Note: the PDK is modified. The flow below ran on ASAP7 with modified .lib files, in which the cells' delays, pin capacitances and power were randomly rescaled. The results are therefore not those of the original ASAP7. The other PDK files (.lef, .gds, wire RC) are unchanged.

`config.mk`:
```
export PLATFORM = asap7
export DESIGN_NAME = keypad_encoder
export DESIGN_NICKNAME = d
export VERILOG_FILES = /design/src/rtl/keypad_pkg.sv /design/src/rtl/keypad_sync.sv /design/src/rtl/keypad_encoder.sv
export SDC_FILE = /design/constraint.sdc
export NUM_CORES = 1
export LEC_CHECK = 0
export BUFFER_PORTS_ARGS = -buffer_cell BUFx2_ASAP7_75t_R
export CORE_UTILIZATION = 25
export CORNER = TC
export CTS_CLUSTER_SIZE = 16
export DETAILED_ROUTE_END_ITERATION = 6
export GPL_ROUTABILITY_DRIVEN = 0
export PLACE_DENSITY = 0.39
export SLEW_MARGIN = 20
export SYNTH_ARGS = -nofsm -noshare
export SYNTH_HDL_FRONTEND = slang
export SYNTH_SLANG_ARGS = --single-unit
export TC_NLDM_LIB_FILES = /design/modified/asap7sc7p5t_AO_RVT_TT_nldm_211120.lib /design/modified/asap7sc7p5t_INVBUF_RVT_TT_nldm_220122.lib /design/modified/asap7sc7p5t_OA_RVT_TT_nldm_211120.lib /design/modified/asap7sc7p5t_SIMPLE_RVT_TT_nldm_211120.lib /design/modified/asap7sc7p5t_SEQ_RVT_TT_nldm_220123.lib
```
`constraint.sdc`:
```
# times in ps, capacitances in fF
create_clock -name clock -period 545 [get_ports clock]
set_input_delay 109 -clock clock [delete_from_list [all_inputs] [get_ports clock]]
set_output_delay 109 -clock clock [all_outputs]
set_load 5 [all_outputs]
```
`src/rtl/keypad_pkg.sv`:
```
// Shared types and helpers for the keypad encoder: key count, BCD width,
// FSM state enum and the one-hot to BCD decoder.
package keypad_pkg;

  localparam int unsigned NUM_KEYS = 10;
  localparam int unsigned CODE_W   = 4;
  localparam int unsigned CNT_W    = 4;

  typedef enum logic [1:0] {
    IDLE     = 2'd0,
    DEBOUNCE = 2'd1,
    HELD     = 2'd2
  } state_e;

  typedef struct packed {
    logic              valid;
    logic [CODE_W-1:0] code;
  } key_dec_t;

  // Exactly one line set gives a valid digit; none or a chord gives valid=0.
  function automatic key_dec_t onehot_to_bcd(input logic [NUM_KEYS-1:0] keys);
    key_dec_t    res;
    int unsigned ones;
    res.valid = 1'b0;
    res.code  = '0;
    ones      = 0;
    for (int unsigned i = 0; i < NUM_KEYS; i++) begin
      if (keys[i]) begin
        ones     = ones + 1;
        res.code = CODE_W'(i);
      end
    end
    res.valid = (ones == 1);
    if (!res.valid) begin
      res.code = '0;
    end
    return res;
  endfunction

endpackage

```
`src/rtl/keypad_sync.sv`:
```
// Two-flop synchroniser for asynchronous key lines, with synchronous clear.
module keypad_sync #(
  parameter int unsigned WIDTH = 1
) (
  input  logic             clock,
  input  logic             clear,
  input  logic [WIDTH-1:0] async_i,
  output logic [WIDTH-1:0] sync_o
);

  logic [WIDTH-1:0] meta_q;
  logic [WIDTH-1:0] sync_q;

  always_ff @(posedge clock) begin
    if (clear) begin
      meta_q <= '0;
      sync_q <= '0;
    end else begin
      meta_q <= async_i;
      sync_q <= meta_q;
    end
  end

  assign sync_o = sync_q;

endmodule

```
`src/rtl/keypad_encoder.sv`:
```
// Decimal keypad to BCD load-strobe encoder with debounce and release detection.
// Optional auto-repeat while a key is held: define KEYPAD_REPEAT_EN.
module keypad_encoder
  import keypad_pkg::*;
#(
  parameter int unsigned DEBOUNCE_CYCLES = 4,
  parameter int unsigned REPEAT_CYCLES   = 50
) (
  input  logic                clock,
  input  logic                clear,
  input  logic [NUM_KEYS-1:0] keypad,
  input  logic                enable,
  output logic [CODE_W-1:0]   data,
  output logic                loadn,
  output logic                pressed
);

  if (DEBOUNCE_CYCLES < 1 || DEBOUNCE_CYCLES > 15 || REPEAT_CYCLES < 1) begin : g_bad_cfg
    $error("keypad_encoder: parameter out of range");
  end

  logic [NUM_KEYS-1:0] sync_key;
  key_dec_t            dec;
  logic                key_none;

  state_e              state_q, state_d;
  logic [CODE_W-1:0]   code_q, code_d;
  logic [CODE_W-1:0]   data_q, data_d;
  logic [CNT_W-1:0]    cnt_q, cnt_d;
  logic [CNT_W-1:0]    rcnt_q, rcnt_d;
  logic                loadn_q, loadn_d;
  logic                pressed_q, pressed_d;

`ifdef KEYPAD_REPEAT_EN
  localparam int unsigned REP_W = $clog2(REPEAT_CYCLES + 1);
  logic [REP_W-1:0] rep_q, rep_d;
`endif

  keypad_sync #(
    .WIDTH (NUM_KEYS)
  ) u_sync (
    .clock   (clock),
    .clear   (clear),
    .async_i (keypad),
    .sync_o  (sync_key)
  );

  assign dec      = onehot_to_bcd(sync_key);
  assign key_none = ~|sync_key;

  // Next-state and output decision; loadn defaults high so it pulses for one cycle.
  always_comb begin
    state_d   = state_q;
    code_d    = code_q;
    data_d    = data_q;
    cnt_d     = cnt_q;
    rcnt_d    = rcnt_q;
    loadn_d   = 1'b1;
    pressed_d = pressed_q;
`ifdef KEYPAD_REPEAT_EN
    rep_d     = rep_q;
`endif

    case (state_q)
      IDLE: begin
        if (dec.valid && enable) begin
          code_d  = dec.code;
          cnt_d   = CNT_W'(1);
          state_d = DEBOUNCE;
        end
      end

      DEBOUNCE: begin
        if (dec.valid && enable && (dec.code == code_q)) begin
          if (cnt_q == CNT_W'(DEBOUNCE_CYCLES)) begin
            data_d    = code_q;
            loadn_d   = 1'b0;
            pressed_d = 1'b1;
            cnt_d     = '0;
            rcnt_d    = '0;
            state_d   = HELD;
`ifdef KEYPAD_REPEAT_EN
            rep_d     = '0;
`endif
          end else begin
            cnt_d = cnt_q + CNT_W'(1);
          end
        end else begin
          cnt_d   = '0;
          state_d = IDLE;
        end
      end

      HELD: begin
        if (key_none) begin
`ifdef KEYPAD_REPEAT_EN
          rep_d = '0;
`endif
          if (rcnt_q == CNT_W'(DEBOUNCE_CYCLES - 1)) begin
            rcnt_d    = '0;
            pressed_d = 1'b0;
            state_d   = IDLE;
          end else begin
            rcnt_d = rcnt_q + CNT_W'(1);
          end
        end else begin
          // Any key activity, including chords, restarts the release count.
          rcnt_d = '0;
`ifdef KEYPAD_REPEAT_EN
          if (dec.valid && (dec.code == data_q)) begin
            if (rep_q == REP_W'(REPEAT_CYCLES - 1)) begin
              loadn_d = 1'b0;
              rep_d   = '0;
            end else begin
              rep_d = rep_q + REP_W'(1);
            end
          end else begin
            rep_d = '0;
          end
`endif
        end
      end

      default: begin
        cnt_d     = '0;
        rcnt_d    = '0;
        pressed_d = 1'b0;
        state_d   = IDLE;
      end
    endcase
  end

  always_ff @(posedge clock) begin
    if (clear) begin
      state_q   <= IDLE;
      code_q    <= '0;
      data_q    <= '0;
      cnt_q     <= '0;
      rcnt_q    <= '0;
      loadn_q   <= 1'b1;
      pressed_q <= 1'b0;
`ifdef KEYPAD_REPEAT_EN
      rep_q     <= '0;
`endif
    end else begin
      state_q   <= state_d;
      code_q    <= code_d;
      data_q    <= data_d;
      cnt_q     <= cnt_d;
      rcnt_q    <= rcnt_d;
      loadn_q   <= loadn_d;
      pressed_q <= pressed_d;
`ifdef KEYPAD_REPEAT_EN
      rep_q     <= rep_d;
`endif
    end
  end

  assign data    = data_q;
  assign loadn   = loadn_q;
  assign pressed = pressed_q;

endmodule
```
`asap7_excerpts/config.mk`:
```
# From asap7/config.mk (excerpt)
# The design's config.mk overrides what is set with ?=.
export DONT_USE_CELLS          = *x1p*_ASAP7* *xp*_ASAP7*
export DONT_USE_CELLS          += SDF* ICG*
export IO_PLACER_H             ?= M4
export IO_PLACER_V             ?= M5
export PLACE_DENSITY ?= 0.60
export MIN_ROUTING_LAYER       ?= M2
export MIN_CLK_ROUTING_LAYER   ?= M4
export MAX_ROUTING_LAYER       ?= M7
```
`asap7_excerpts/tech.lef`:
```
# From asap7/lef/asap7_tech_1x_201209.lef (excerpt)
LAYER M2
  TYPE ROUTING ;
  DIRECTION HORIZONTAL ;
  WIDTH 0.018 ;
  PITCH 0.045 0.036 ;
END M2
LAYER M3
  TYPE ROUTING ;
  DIRECTION VERTICAL ;
  PITCH 0.036 ;
  WIDTH 0.018 ;
END M3
LAYER M4
  TYPE ROUTING ;
  DIRECTION HORIZONTAL ;
  PITCH 0.048 ;
  WIDTH 0.024 ;
END M4
LAYER M5
  TYPE ROUTING ;
  DIRECTION VERTICAL ;
  PITCH 0.048 ;
  WIDTH 0.024 ;
END M5
LAYER M6
  TYPE ROUTING ;
  DIRECTION HORIZONTAL ;
  PITCH 0.064 ;
  WIDTH 0.032 ;
END M6
LAYER M7
  TYPE ROUTING ;
  DIRECTION VERTICAL ;
  PITCH 0.064 ;
  WIDTH 0.032 ;
  TYPE ROUTING ;
  DIRECTION VERTICAL ;
END M7
# From asap7/lef/asap7sc7p5t_28_R_1x_220121a.lef (excerpt)
SITE asap7sc7p5t
  CLASS CORE ;
  SIZE 0.054 BY 0.270 ;
END asap7sc7p5t
```
`asap7_excerpts/setRC.tcl`:
```
# From asap7/setRC.tcl (excerpt)
# kohm/um and fF/um, for estimates until the routed wires are extracted.
set_layer_rc -layer M2 -resistance 4.62311E-02 -capacitance 1.84542E-01
set_layer_rc -layer M3 -resistance 3.63251E-02 -capacitance 1.53955E-01
set_layer_rc -layer M4 -resistance 2.03083E-02 -capacitance 1.89434E-01
set_layer_rc -layer M5 -resistance 1.93005E-02 -capacitance 1.71593E-01
set_layer_rc -layer M6 -resistance 1.18619E-02 -capacitance 1.76146E-01
set_layer_rc -layer M7 -resistance 1.25311E-02 -capacitance 1.47030E-01
set_wire_rc -signal -resistance 3.23151E-02 -capacitance 1.73323E-01
set_wire_rc -clock -resistance 5.13971E-02 -capacitance 1.44549E-01
```
`asap7_excerpts/modified/cells.lib`:
```
/* modified .lib: these are not the original PDK's values */
/* An excerpt, not the whole library; the values are the modified ones that the flow read. Cells:
   for some kinds of gate, the type with the most instances after synthesis of the first run. It
   also covers part of the worst setup path after synthesis of the first run. Delay tables are given
   for some arcs of that path, cut to the rows and columns near its slews and loads. The other
   tables are samples, cut to their first index points. All files have the units and conditions of
   the first. Everything else is left out. */
/* /design/modified/asap7sc7p5t_AO_RVT_TT_nldm_211120.lib (modified) */
library (asap7sc7p5t_AO_RVT_TT_nldm_211120) {
  delay_model : table_lookup;
  capacitive_load_unit (1,ff);
  leakage_power_unit : "1pW";
  time_unit : "1ps";
  voltage_unit : "1V";
  input_threshold_pct_fall : 50;
  input_threshold_pct_rise : 50;
  nom_voltage : 0.7;
  output_threshold_pct_fall : 50;
  output_threshold_pct_rise : 50;
  slew_lower_threshold_pct_fall : 10;
  slew_lower_threshold_pct_rise : 10;
  slew_upper_threshold_pct_fall : 90;
  slew_upper_threshold_pct_rise : 90;
  lu_table_template (delay_template_7x7_x1) {
    variable_1 : input_net_transition;
    variable_2 : total_output_net_capacitance;
  }
  cell (AO21x1_ASAP7_75t_R) {
    area : 0.08748;
    leakage_power () {
      value : 286.346;
    }
    pin (Y) {
      direction : output;
      function : "(A1 * A2) + (B)";
    }
    pin (A1) {
      direction : input;
      capacitance : 0.822917;
    }
    pin (A2) {
      direction : input;
      capacitance : 0.84363;
    }
    pin (B) {
      direction : input;
      capacitance : 0.844691;
    }
  }
  cell (AOI21x1_ASAP7_75t_R) {
    area : 0.11664;
    pin (Y) {
      direction : output;
      function : "(!A1 * !B) + (!A2 * !B)";
      timing () {
        related_pin : "A2";
        timing_sense : negative_unate;
        timing_type : combinational;
        cell_rise (delay_template_7x7_x1) {
          index_1 ("5, 10, 20");
          index_2 ("0.36, 0.72, 1.44");
          values ( \
            "6.43588, 7.48498, 9.55022", \
            "7.44965, 8.48603, 10.5768", \
            "9.10244, 10.3049, 12.5339" \
          );
        }
      }
    }
    pin (A1) {
      direction : input;
      capacitance : 1.64653;
    }
    pin (A2) {
      direction : input;
      capacitance : 1.42567;
    }
    pin (B) {
      direction : input;
      capacitance : 1.67887;
    }
  }
}
/* /design/modified/asap7sc7p5t_INVBUF_RVT_TT_nldm_220122.lib (modified) */
library (asap7sc7p5t_INVBUF_RVT_TT_nldm_211120) {
  lu_table_template (delay_template_7x7_x1) {
    variable_1 : input_net_transition;
    variable_2 : total_output_net_capacitance;
  }
  cell (BUFx6f_ASAP7_75t_R) {
    area : 0.1458;
    leakage_power () {
      value : 515.683;
    }
    pin (Y) {
      direction : output;
      function : "A";
      timing () {
        related_pin : "A";
        timing_sense : positive_unate;
        timing_type : combinational;
        cell_fall (delay_template_7x7_x1) {
          index_1 ("5, 10, 20");
          index_2 ("5.76, 11.52");
          values ( \
            "10.3195, 12.4625", \
            "11.3636, 13.5111", \
            "13.383, 15.5306" \
          );
        }
      }
    }
    pin (A) {
      direction : input;
      capacitance : 1.43142;
    }
  }
  cell (INVx1_ASAP7_75t_R) {
    area : 0.04374;
    leakage_power () {
      value : 113.061;
    }
    pin (Y) {
      direction : output;
      function : "!A";
      timing () {
        related_pin : "A";
        timing_sense : negative_unate;
        timing_type : combinational;
        cell_rise (delay_template_7x7_x1) {
          index_1 ("5, 10, 20");
          index_2 ("0.72, 1.44, 2.88");
          values ( \
            "5.73293, 8.16824, 12.9277", \
            "7.22047, 9.6412, 14.3697", \
            "9.62236, 12.6729, 17.5666" \
          );
        }
      }
    }
    pin (A) {
      direction : input;
      capacitance : 0.626127;
    }
  }
}
/* /design/modified/asap7sc7p5t_OA_RVT_TT_nldm_211120.lib (modified) */
library (asap7sc7p5t_OA_RVT_TT_nldm_211120) {
  lu_table_template (delay_template_7x7_x1) {
    variable_1 : input_net_transition;
    variable_2 : total_output_net_capacitance;
  }
  cell (OAI21x1_ASAP7_75t_R) {
    area : 0.11664;
    leakage_power () {
      value : 205.925;
    }
    pin (Y) {
      direction : output;
      function : "(!A1 * !A2) + (!B)";
      timing () {
        related_pin : "A1";
        timing_sense : negative_unate;
        timing_type : combinational;
        cell_rise (delay_template_7x7_x1) {
          index_1 ("5, 10, 20");
          index_2 ("0.72, 1.44, 2.88");
          values ( \
            "5.26912, 6.72251, 9.60697", \
            "6.04279, 7.51077, 10.4134", \
            "7.64755, 9.19173, 12.1045" \
          );
        }
      }
    }
    pin (A1) {
      direction : input;
      capacitance : 1.21252;
    }
    pin (A2) {
      direction : input;
      capacitance : 1.03822;
    }
    pin (B) {
      direction : input;
      capacitance : 1.36325;
    }
  }
}
/* /design/modified/asap7sc7p5t_SIMPLE_RVT_TT_nldm_211120.lib (modified) */
library (asap7sc7p5t_SIMPLE_RVT_TT_nldm_211120) {
  lu_table_template (delay_template_7x7_x1) {
    variable_1 : input_net_transition;
    variable_2 : total_output_net_capacitance;
  }
  power_lut_template (power_template_7x7_x1) {
    variable_1 : input_transition_time;
    variable_2 : total_output_net_capacitance;
  }
  cell (AND2x2_ASAP7_75t_R) {
    area : 0.08748;
    leakage_power () {
      value : 254.636;
    }
    pin (Y) {
      direction : output;
      function : "(A * B)";
      timing () {
        related_pin : "A";
        timing_sense : positive_unate;
        timing_type : combinational;
        cell_rise (delay_template_7x7_x1) {
          index_1 ("5, 10");
          index_2 ("1.44, 2.88");
          values ( \
            "18.0519, 21.3806", \
            "19.1771, 22.4958" \
          );
        }
      }
      internal_power () {
        related_pin : "B";
        rise_power (power_template_7x7_x1) {
          index_1 ("5, 10, 20");
          index_2 ("1.44, 2.88");
          values ( \
            "0.206614, 0.215968", \
            "0.202624, 0.211875", \
            "0.195435, 0.200804" \
          );
        }
      }
    }
    pin (A) {
      direction : input;
      capacitance : 0.599324;
    }
    pin (B) {
      direction : input;
      capacitance : 0.652639;
    }
  }
  cell (MAJx2_ASAP7_75t_R) {
    area : 0.13122;
    leakage_power () {
      value : 348.055;
    }
    pin (Y) {
      direction : output;
      function : "(A * B) + (A * C) + (B * C)";
      timing () {
        related_pin : "A";
        timing_sense : positive_unate;
        timing_type : combinational;
        cell_rise (delay_template_7x7_x1) {
          index_1 ("5, 10");
          index_2 ("1.44, 2.88, 5.76");
          values ( \
            "15.9187, 18.7435, 23.5397", \
            "17.0024, 19.8215, 24.6174" \
          );
        }
      }
    }
    pin (A) {
      direction : input;
      capacitance : 0.926308;
    }
    pin (B) {
      direction : input;
      capacitance : 1.74795;
    }
    pin (C) {
      direction : input;
      capacitance : 1.48647;
    }
  }
  cell (NAND2x1_ASAP7_75t_R) {
    area : 0.08748;
    leakage_power () {
      value : 123.168;
    }
    pin (Y) {
      direction : output;
      function : "(!A) + (!B)";
      timing () {
        related_pin : "A";
        timing_sense : negative_unate;
        timing_type : combinational;
        cell_fall (delay_template_7x7_x1) {
          index_1 ("10, 20");
          index_2 ("2.88, 5.76");
          values ( \
            "10.8778, 16.8147", \
            "12.6631, 18.6227" \
          );
        }
      }
      timing () {
        related_pin : "B";
        timing_sense : negative_unate;
        timing_type : combinational;
        cell_fall (delay_template_7x7_x1) {
          index_1 ("20, 40, 80, 160");
          index_2 ("2.88, 5.76, 11.52");
          values ( \
            "12.7769, 18.7096, 30.5124", \
            "16.6803, 23.5834, 35.5212", \
            "21.6147, 30.9968, 45.2218", \
            "27.6949, 40.5418, 59.3706" \
          );
        }
      }
      internal_power () {
        related_pin : "B";
        rise_power (power_template_7x7_x1) {
          index_1 ("5, 10");
          index_2 ("0.72, 1.44, 2.88");
          values ( \
            "0.197773, 0.20564, 0.212012", \
            "0.189992, 0.196156, 0.203286" \
          );
        }
      }
    }
    pin (A) {
      direction : input;
      capacitance : 1.18822;
    }
    pin (B) {
      direction : input;
      capacitance : 1.1884;
    }
  }
  cell (NOR2x1_ASAP7_75t_R) {
    area : 0.08748;
    leakage_power () {
      value : 211.722;
    }
    pin (Y) {
      direction : output;
      function : "(!A * !B)";
      timing () {
        related_pin : "A";
        timing_sense : negative_unate;
        timing_type : combinational;
        cell_rise (delay_template_7x7_x1) {
          index_1 ("5, 10");
          index_2 ("0.72, 1.44, 2.88");
          values ( \
            "9.02126, 11.7484, 17.1208", \
            "10.4828, 13.2314, 18.6318" \
          );
        }
      }
    }
    pin (A) {
      direction : input;
      capacitance : 1.07146;
    }
    pin (B) {
      direction : input;
      capacitance : 1.08838;
    }
  }
  cell (OR3x1_ASAP7_75t_R) {
    area : 0.08748;
    leakage_power () {
      value : 140.277;
    }
    pin (Y) {
      direction : output;
      function : "(A) + (B) + (C)";
      timing () {
        related_pin : "B";
        timing_sense : positive_unate;
        timing_type : combinational;
        cell_fall (delay_template_7x7_x1) {
          index_1 ("5, 10, 20");
          index_2 ("0.72, 1.44, 2.88, 5.76");
          values ( \
            "24.1386, 27.3057, 32.5134, 41.5729", \
            "25.1421, 28.2975, 33.5227, 42.5805", \
            "27.2502, 30.4068, 35.6291, 44.6882" \
          );
        }
      }
      timing () {
        related_pin : "C";
        timing_sense : positive_unate;
        timing_type : combinational;
        cell_fall (delay_template_7x7_x1) {
          index_1 ("10, 20, 40");
          index_2 ("0.72, 1.44, 2.88");
          values ( \
            "25.5851, 28.7503, 33.9865", \
            "27.423, 30.5838, 35.7983", \
            "30.6684, 33.8603, 39.1109" \
          );
        }
      }
    }
    pin (A) {
      direction : input;
      capacitance : 0.627;
    }
    pin (B) {
      direction : input;
      capacitance : 0.586246;
    }
    pin (C) {
      direction : input;
      capacitance : 0.586549;
    }
  }
  cell (XNOR2x1_ASAP7_75t_R) {
    area : 0.17496;
    leakage_power () {
      value : 348.522;
    }
    pin (Y) {
      direction : output;
      function : "(A * B) + (!A * !B)";
      timing () {
        related_pin : "A";
        timing_sense : positive_unate;
        timing_type : combinational;
        when : "B";
        cell_rise (delay_template_7x7_x1) {
          index_1 ("5, 10");
          index_2 ("0.72, 1.44, 2.88");
          values ( \
            "10.4832, 11.665, 13.5507", \
            "11.2639, 12.3937, 14.3228" \
          );
        }
      }
    }
    pin (A) {
      direction : input;
      capacitance : 1.65632;
    }
    pin (B) {
      direction : input;
      capacitance : 1.65282;
    }
  }
}
/* /design/modified/asap7sc7p5t_SEQ_RVT_TT_nldm_220123.lib (modified) */
library (asap7sc7p5t_SEQ_RVT_TT_nldm_220123) {
  lu_table_template (delay_template_7x7) {
    variable_1 : input_net_transition;
    variable_2 : total_output_net_capacitance;
  }
  power_lut_template (passive_power_template_7x1) {
    variable_1 : input_transition_time;
  }
  cell (DFFHQNx1_ASAP7_75t_R) {
    area : 0.2916;
    leakage_power () {
      value : 321.632;
    }
    pin (QN) {
      direction : output;
      function : "IQN";
      timing () {
        related_pin : "CLK";
        timing_sense : non_unate;
        timing_type : rising_edge;
        cell_rise (delay_template_7x7) {
          index_1 ("5, 10, 20");
          index_2 ("2.88, 5.76");
          values ( \
            "50.1437, 61.3221", \
            "51.5994, 62.7762", \
            "54.3367, 65.5145" \
          );
        }
      }
    }
    pin (CLK) {
      direction : input;
      capacitance : 0.479483;
      internal_power () {
        when : "(!D * !QN)";
        fall_power (passive_power_template_7x1) {
          index_1 ("5, 10");
          values ( \
            "0.797633, 0.792863" \
          );
        }
      }
    }
    pin (D) {
      direction : input;
      capacitance : 0.56441;
    }
    ff (IQN,IQNN) {
      clocked_on : "CLK";
      next_state : "!D";
    }
  }
}
```
(results with the modified .lib)
The excerpt's cells in the synthesized netlist of the first run
Instances and area
  DFFHQNx1: count 40, area 11.664 um^2
  INVx1: count 27, area 1.181 um^2
  NAND2x1: count 17, area 1.487 um^2
  AND2x2: count 16, area 1.400 um^2
  NOR2x1: count 14, area 1.225 um^2
  AO21x1: count 13, area 1.137 um^2
  AOI21x1: count 10, area 1.166 um^2
  OR3x1: count 10, area 0.875 um^2
  OAI21x1: count 7, area 0.816 um^2
  XNOR2x1: count 4, area 0.700 um^2
  BUFx6f: count 4, area 0.583 um^2
  MAJx2: count 1, area 0.131 um^2
  types not in the excerpt (19): count 61, area 7.305 um^2
  all cells: count 224, area 29.670 um^2

Cell delays on the worst setup path before layout of the first run
OpenSTA, ideal clock, no wires.
Start of the path
  path kind: reg-to-reg
  launch clock arrival: 0.0 ps
Arcs
  DFFHQNx1: timing arc CLK to QN, edge in and out rise to rise, input transition 0.0 ps, fanout 6, load 5.33 fF, arc delay 58.2 ps
  NAND2x1: timing arc B to Y, edge in and out rise to fall, input transition 48.1 ps, fanout 7, load 5.19 fF, arc delay 23.6 ps
  AO32x1: timing arc B1 to Y, edge in and out fall to fall, input transition 30.3 ps, fanout 1, load 1.43 fF, arc delay 28.6 ps
  AOI211x1: timing arc C to Y, edge in and out fall to rise, input transition 12.1 ps, fanout 1, load 1.19 fF, arc delay 12.3 ps
  NAND2x1: timing arc A to Y, edge in and out rise to fall, input transition 18.5 ps, fanout 4, load 3.30 fF, arc delay 13.3 ps
  OR3x1: timing arc B to Y, edge in and out fall to fall, input transition 17.4 ps, fanout 3, load 3.27 fF, arc delay 36.3 ps
  OR3x1: timing arc C to Y, edge in and out fall to fall, input transition 25.4 ps, fanout 1, load 1.43 fF, arc delay 31.4 ps
  BUFx6f: timing arc A to Y, edge in and out fall to fall, input transition 15.2 ps, fanout 9, load 8.34 fF, arc delay 13.4 ps
  OR3x1: timing arc B to Y, edge in and out fall to fall, input transition 8.1 ps, fanout 1, load 1.42 fF, arc delay 27.9 ps
  AOI21x1: timing arc A2 to Y, edge in and out fall to rise, input transition 14.7 ps, fanout 1, load 0.56 fF, arc delay 8.9 ps
At the end point
  arrival time: 253.8 ps
  required time: 527.7 ps
  slack: 273.9 ps

(results with the modified .lib)
==> results of run 1 <==
==> layer usage <==
layer / vias to the layer above / GRT usage (%)
M7: - / 0
M6: 0 / 0
M5: 0 / 0.919
M4: 10 / 1.54
M3: 46 / 6.89
M2: 892 / 9.00
M1: 783 / -
==> placed cells by master (no fill, tap or decap), drive strengths merged, types with 2 or more instances in the layout <==
| cell | count |
|---|---|
| BUF | 23 |
| OR2 | 8 |
| NOR2 | 14 |
| XOR2 | 2 |
| OA31 | 3 |
| OA211 | 5 |
| OR4 | 5 |
| AOI21 | 10 |
| AND4 | 7 |
| OA21 | 4 |
| OR3 | 11 |
| AO21 | 13 |
| AO22 | 2 |
| AND2 | 16 |
| OAI21 | 7 |
| DFFHQN | 40 |
| AOI211 | 5 |
| XNOR2 | 7 |
| NAND2 | 17 |
| AND3 | 6 |
| INV | 31 |
==> critical path: cells and delay by family, from the launching register on <==
family	cells	cell delay, ps
compound gates	2	31
flops	1	72
simple gates	6	203
==> logic make-up after synthesis <==
group,after synthesis,share of synthesized area [%]
simple gates,85,25.8
compound gates,53,22.3
flops,40,39.3
buf+inv,36,7.13
xor+xnor,9,5.06
fa+ha+maj,1,0.442
==> per-stage QoR <==
| step | instance area (µm²) | hold slack, ps | setup WS, ps |
|---|---|---|---|
| final | 33.2 | 40.9 | 224 |
| after global routing | 33.2 | 42.3 | 209 |
| after CTS | 33.2 | 40.9 | 220 |
| after detailed placement | 32.4 | 42.1 | 199 |
| after global placement | 32.4 | 42.1 | 202 |
| after floorplan | 29.7 | 41.5 | 274 |
==> cell type report <==
type | count | area (µm²) | area share [%]
Clock buffer | 5 | 0.510 | 1.54
Clock inverter | 3 | 0.277 | 0.834
Inverter | 28 | 1.24 | 3.73
Multi-Input combinational cell | 148 | 15.9 | 47.8
Sequential cell | 40 | 11.7 | 35.1
Tap cell | 80 | 2.33 | 7.02
Timing Repair Buffer | 18 | 1.31 | 3.95
==> flip-flops by register name, summed over array words and instances (netlist names) <==
signal	cells
cnt_q	4
data	4
pressed	1
u_sync.meta_q	10
state_q	2
u_sync.sync_o	10
loadn	1
code_q	4
rcnt_q	4
==> power by group <==
part / switching, mW / internal [mW]
Sequential: 0.00447 / 0.126
Combinational: 0.0183 / 0.0186
Clock: 0.0333 / 0.0316
Total: 0.0560 / 0.177
==> worst paths after layout <==
path	startpoint	cells after the start	slack, ps	to
worst max-delay path	u_sync.sync_o[5]	8	224	data[2]
worst min-delay path	u_sync.meta_q[7]	1	41	u_sync.sync_o[7]
worst max register to register	u_sync.sync_o[5]	8	224	data[2]
worst min register to register	u_sync.meta_q[7]	1	41	u_sync.sync_o[7]
==> metrics.csv, run 1 <==
metric;value;unit
status;finished, final reports clean;
Syn Area/Cell;0.132;µm²
fmax;3110;MHz
Clock Latency Late Sink;32;ps
Final setup viols;0;
CORE AREA;117;µm²
most common cell in the synthesized netlist;DFFHQNx1;
CTS tree;done;
Clock transition at path regs;16;ps
HP Class;flip-flop to flip-flop;
Resized Gates After CTS;0;
Final Hold Vio Count;0;
grt total ovfl;0;
FILL cells;528;
sequential share of the synthesized area;39.3;%
Syn Std Cell Area;29.7;µm²
total wire length;474;µm
Final period util;58.9;%
Overall Global Routing Usage;3.75;%
Starting Density;25.3;%
DRT Pass-1 Iters;3;
critical path's slowest cell;DFFHQNx1;
CP max FO;10;
# nets final;254;
Antenna Nets Post-Route;0;
top cell type's share of synthesized area;39.3;%
fraction of registers with async set/reset;0;%
max cap viols;0;
CP startpoint kind;flip-flop;
H-tree levels;2;
I/O Pins;19;
width of the die;12.9;µm
Cell Pwr Density;7000;nW/µm²
M2 WL;233;µm
TritonCTS sink count;40;
Max-slew headroom;64.6;%
Warnings, synthesis;1;
Max Root-Sink Buffers;2;
crit-path max cell delay;72;ps
syn_nets;237;
crit-path cells;AND4x1 > OR2x2 > AND3x1 > NAND2x1 > AO211x2 > OR4x1 > OR2x2 > AOI21x1;
cts hold-fix bufs;0;
DP HPWL;365;µm
ranking of synthesized cells by area;DFFHQNx1 39%, NAND2x1 5.0%, AND2x2 4.7%, NOR2x1 4.1%, INVx1 4.0%;
Initial DRC Count;26;
WL/cell;1.47;µm
Synth Register Bits;40;
clock root cell;BUFx4;
WP data required;567;ps
total number of vias;1731;
RSZ-0062 raised after global routing;no;
# diodes;0;
Max Slew Vio Count;0;
Mapped Cells;224;
Setup Fix Bufs, Post-CTS;0;
die footprint;166;µm²
non-filler cells, final;322;
worst vdd rail ir drop;0.00206;V
Pwr Total;0.233;mW
area leader, netlist;DFFHQNx1;
min cycle time layout;321;ps
M4 WL;22;µm
highest routed layer;M5;
proportion of layout cells with a drive suffix above 1;29.3;%
actual slew at the worst max-slew pin;113;ps
Lkg Pwr;44.3;nW
most frequent cells after synthesis;40 x DFFHQNx1, 27 x INVx1, 17 x NAND2x1, 16 x AND2x2, 14 x NOR2x1;
main flop type after synthesis;DFFHQNx1;
CP Data Arrival Time;343;ps
Vias/cell;5.38;
global-route wire length before repair;805;µm
WS Path Type;flip-flop to flip-flop;
die height;12.9;µm
Residual DRC;0;
Setup crit end kind;flip-flop;
area delta synth->final;12.0;%
Netlist cell types;31;
total negative slack;0;ps
M3 WL;210;µm
CTS Buf Count;5;
vias in the first global route;1727;
Worst Skew;1.89;ps
post-layout util;28.3;%
I/O Buffers;18;
placed instance count;314;
largest net degree at the start of global routing;25;
most used cell, CP;OR2x2;
cell row count;40;
Note: power is estimated with default switching activity, not from simulation.
==> run 2, diff against run 1 <==
- PLACE_DENSITY: 0.39 -> 0.41
- clock period: 545 -> 269 ps (I/O delays scaled with it)
(results with the modified .lib)
==> run 2 against run 1 <==
- routed wire length grew 7.2%
- die area is the same
- first-iteration DRC count increased by 12%
- sequential power is 100% higher
- clock skew increased by 0.64 ps
- via count grew 8.6%
- final area grew 6.5%
- register-to-register slack worse by 210 ps
- non-clock buffer count increased by 24
- critical path type unchanged
==> metrics.csv, run 2 (synthesis results as in run 1) <==
metric;value;unit
worst vdd rail ir drop;0.00549;V
Vias/cell;5.43;
HP Class;input pin to flip-flop;
pre-CTS setup slack;11.1;ps
CP startpoint kind;flip-flop;
clock root cell;BUFx4;
Setup crit end kind;flip-flop;
largest net degree at the start of global routing;24;
max cap viols;0;
Residual DRC;0;
non-filler cells, final;346;
Max Root-Sink Buffers;2;
total number of vias;1880;
placed instance count;338;
fmax;3920;MHz
Final period util;94.7;%
# diodes;0;
cell area after layout;35.4;µm²
total negative slack;0;ps
crit-path cells;BUFx3 > AND2x2 > OR5x1 > OA31x2 > AO211x2 > OR4x1 > OR2x2 > AOI21x1;
CP Data Arrival Time;275;ps
cell row count;40;
grt total ovfl;0;
Cell Pwr Density;14000;nW/µm²
status;finished, final reports clean;
Antenna Nets Post-Route;0;
die height;12.9;µm
crit-path max cell delay;47;ps
Overall Global Routing Usage;4.05;%
# nets final;278;
vias in the first global route;1885;
CTS tree;done;
global-route wire length before repair;855;µm
area delta synth->final;19.2;%
CTS Buf Count;5;
DRT Pass-1 Iters;4;
total wire length;508;µm
WP data required;289;ps
min cycle time layout;255;ps
most common cell after layout, fill and taps aside;DFFHQNx1;
DP HPWL;395;µm
critical path's slowest cell;OR4x1;
Worst Skew;2.53;ps
width of the die;12.9;µm
RSZ-0062 raised after global routing;no;
Max-slew headroom;78.9;%
CORE AREA;117;µm²
TritonCTS sink count;40;
Placed Instance Area;34.6;µm²
actual slew at the worst max-slew pin;67.4;ps
I/O Pins;19;
Initial DRC Count;29;
die footprint;166;µm²
WL/cell;1.47;µm
most frequent cells in the layout;39 x DFFHQNx1, 28 x INVx1, 24 x BUFx3;
Resized Gates After CTS;0;
Final setup viols;0;
I/O Buffers;18;
Final Hold Vio Count;0;
Lkg Pwr;49.0;nW
CP max FO;7;
Max Slew Vio Count;0;
proportion of layout cells with a drive suffix above 1;35.7;%
Clock Latency Late Sink;32;ps
WS Path Type;flip-flop to flip-flop;
Starting Density;25.3;%
Setup Fix Bufs, Post-CTS;0;
Clock transition at path regs;14;ps
cts hold-fix bufs;0;
H-tree levels;2;
worst setup margin;14.2;ps
## run 2: cell count changes in the layout (fill, tap and decap cells not counted), sizes merged
cell,delta
BUF,+25
INV,-1
## run 2: cell type report
type	instances	area (µm²)
fillers	559	81.9
inverters	28	1.24
flip-flops and latches	40	11.7
repair buffers	42	3.41
multi-input cells	148	15.9
clock buffers	6	0.685
well taps	80	2.33
clock inverters	2	0.131
## run 2: per-stage QoR
| stage | hold slack [ps] | total power, mW | utilization [%] |
|---|---|---|---|
| finish | 34.4 | 0.497 | 30.2 |
| detailed placement | 37.2 | 0.365 | 29.5 |
| floorplan | 37.2 | 0.342 | - |
| global placement | 37.3 | 0.365 | 29.5 |
| global route | 32.3 | 0.509 | 30.2 |
| CTS | 33.4 | 0.501 | 30.2 |
## run 2: where the power goes
part	internal, mW	leakage [nW]	switching [mW]	total, mW
registers	0.257	12.5	0.00571	0.262
logic	0.0521	35.2	0.0430	0.0952
clock network	0.0798	1.34	0.0595	0.139
total	0.389	49.0	0.108	0.497
## run 2: layer usage
metal | vias up | routed length (µm) | GRT usage [%] | share of wire (%)
M6 | 0 | 0 | 0 | 0
M1 | 829 | - | - | -
M2 | 985 | 229 | 8.77 | 45
M7 | - | 0 | 0 | 0
M3 | 56 | 236 | 7.89 | 46
M4 | 10 | 31 | 1.95 | 6.1
M5 | 0 | 11 | 1.22 | 2.2
## run 2: final timing paths
path | startpoint | slack, ps | depth (start not counted) | end
setup / recovery | u_sync.sync_o[4] | 14 | 8 | data[0]
setup reg to reg | u_sync.sync_o[4] | 14 | 8 | data[0]
hold reg to reg | u_sync.meta_q[1] | 40 | 1 | u_sync.sync_o[1]
hold / removal | keypad[8] | 34 | 2 | u_sync.meta_q[8]
## run 2: critical path: cells and delay by family, from the launching register on
kind,cells,cell delay (ps)
simple gates,4,137
flops,1,46
compound gates,3,42
buf+inv,1,17
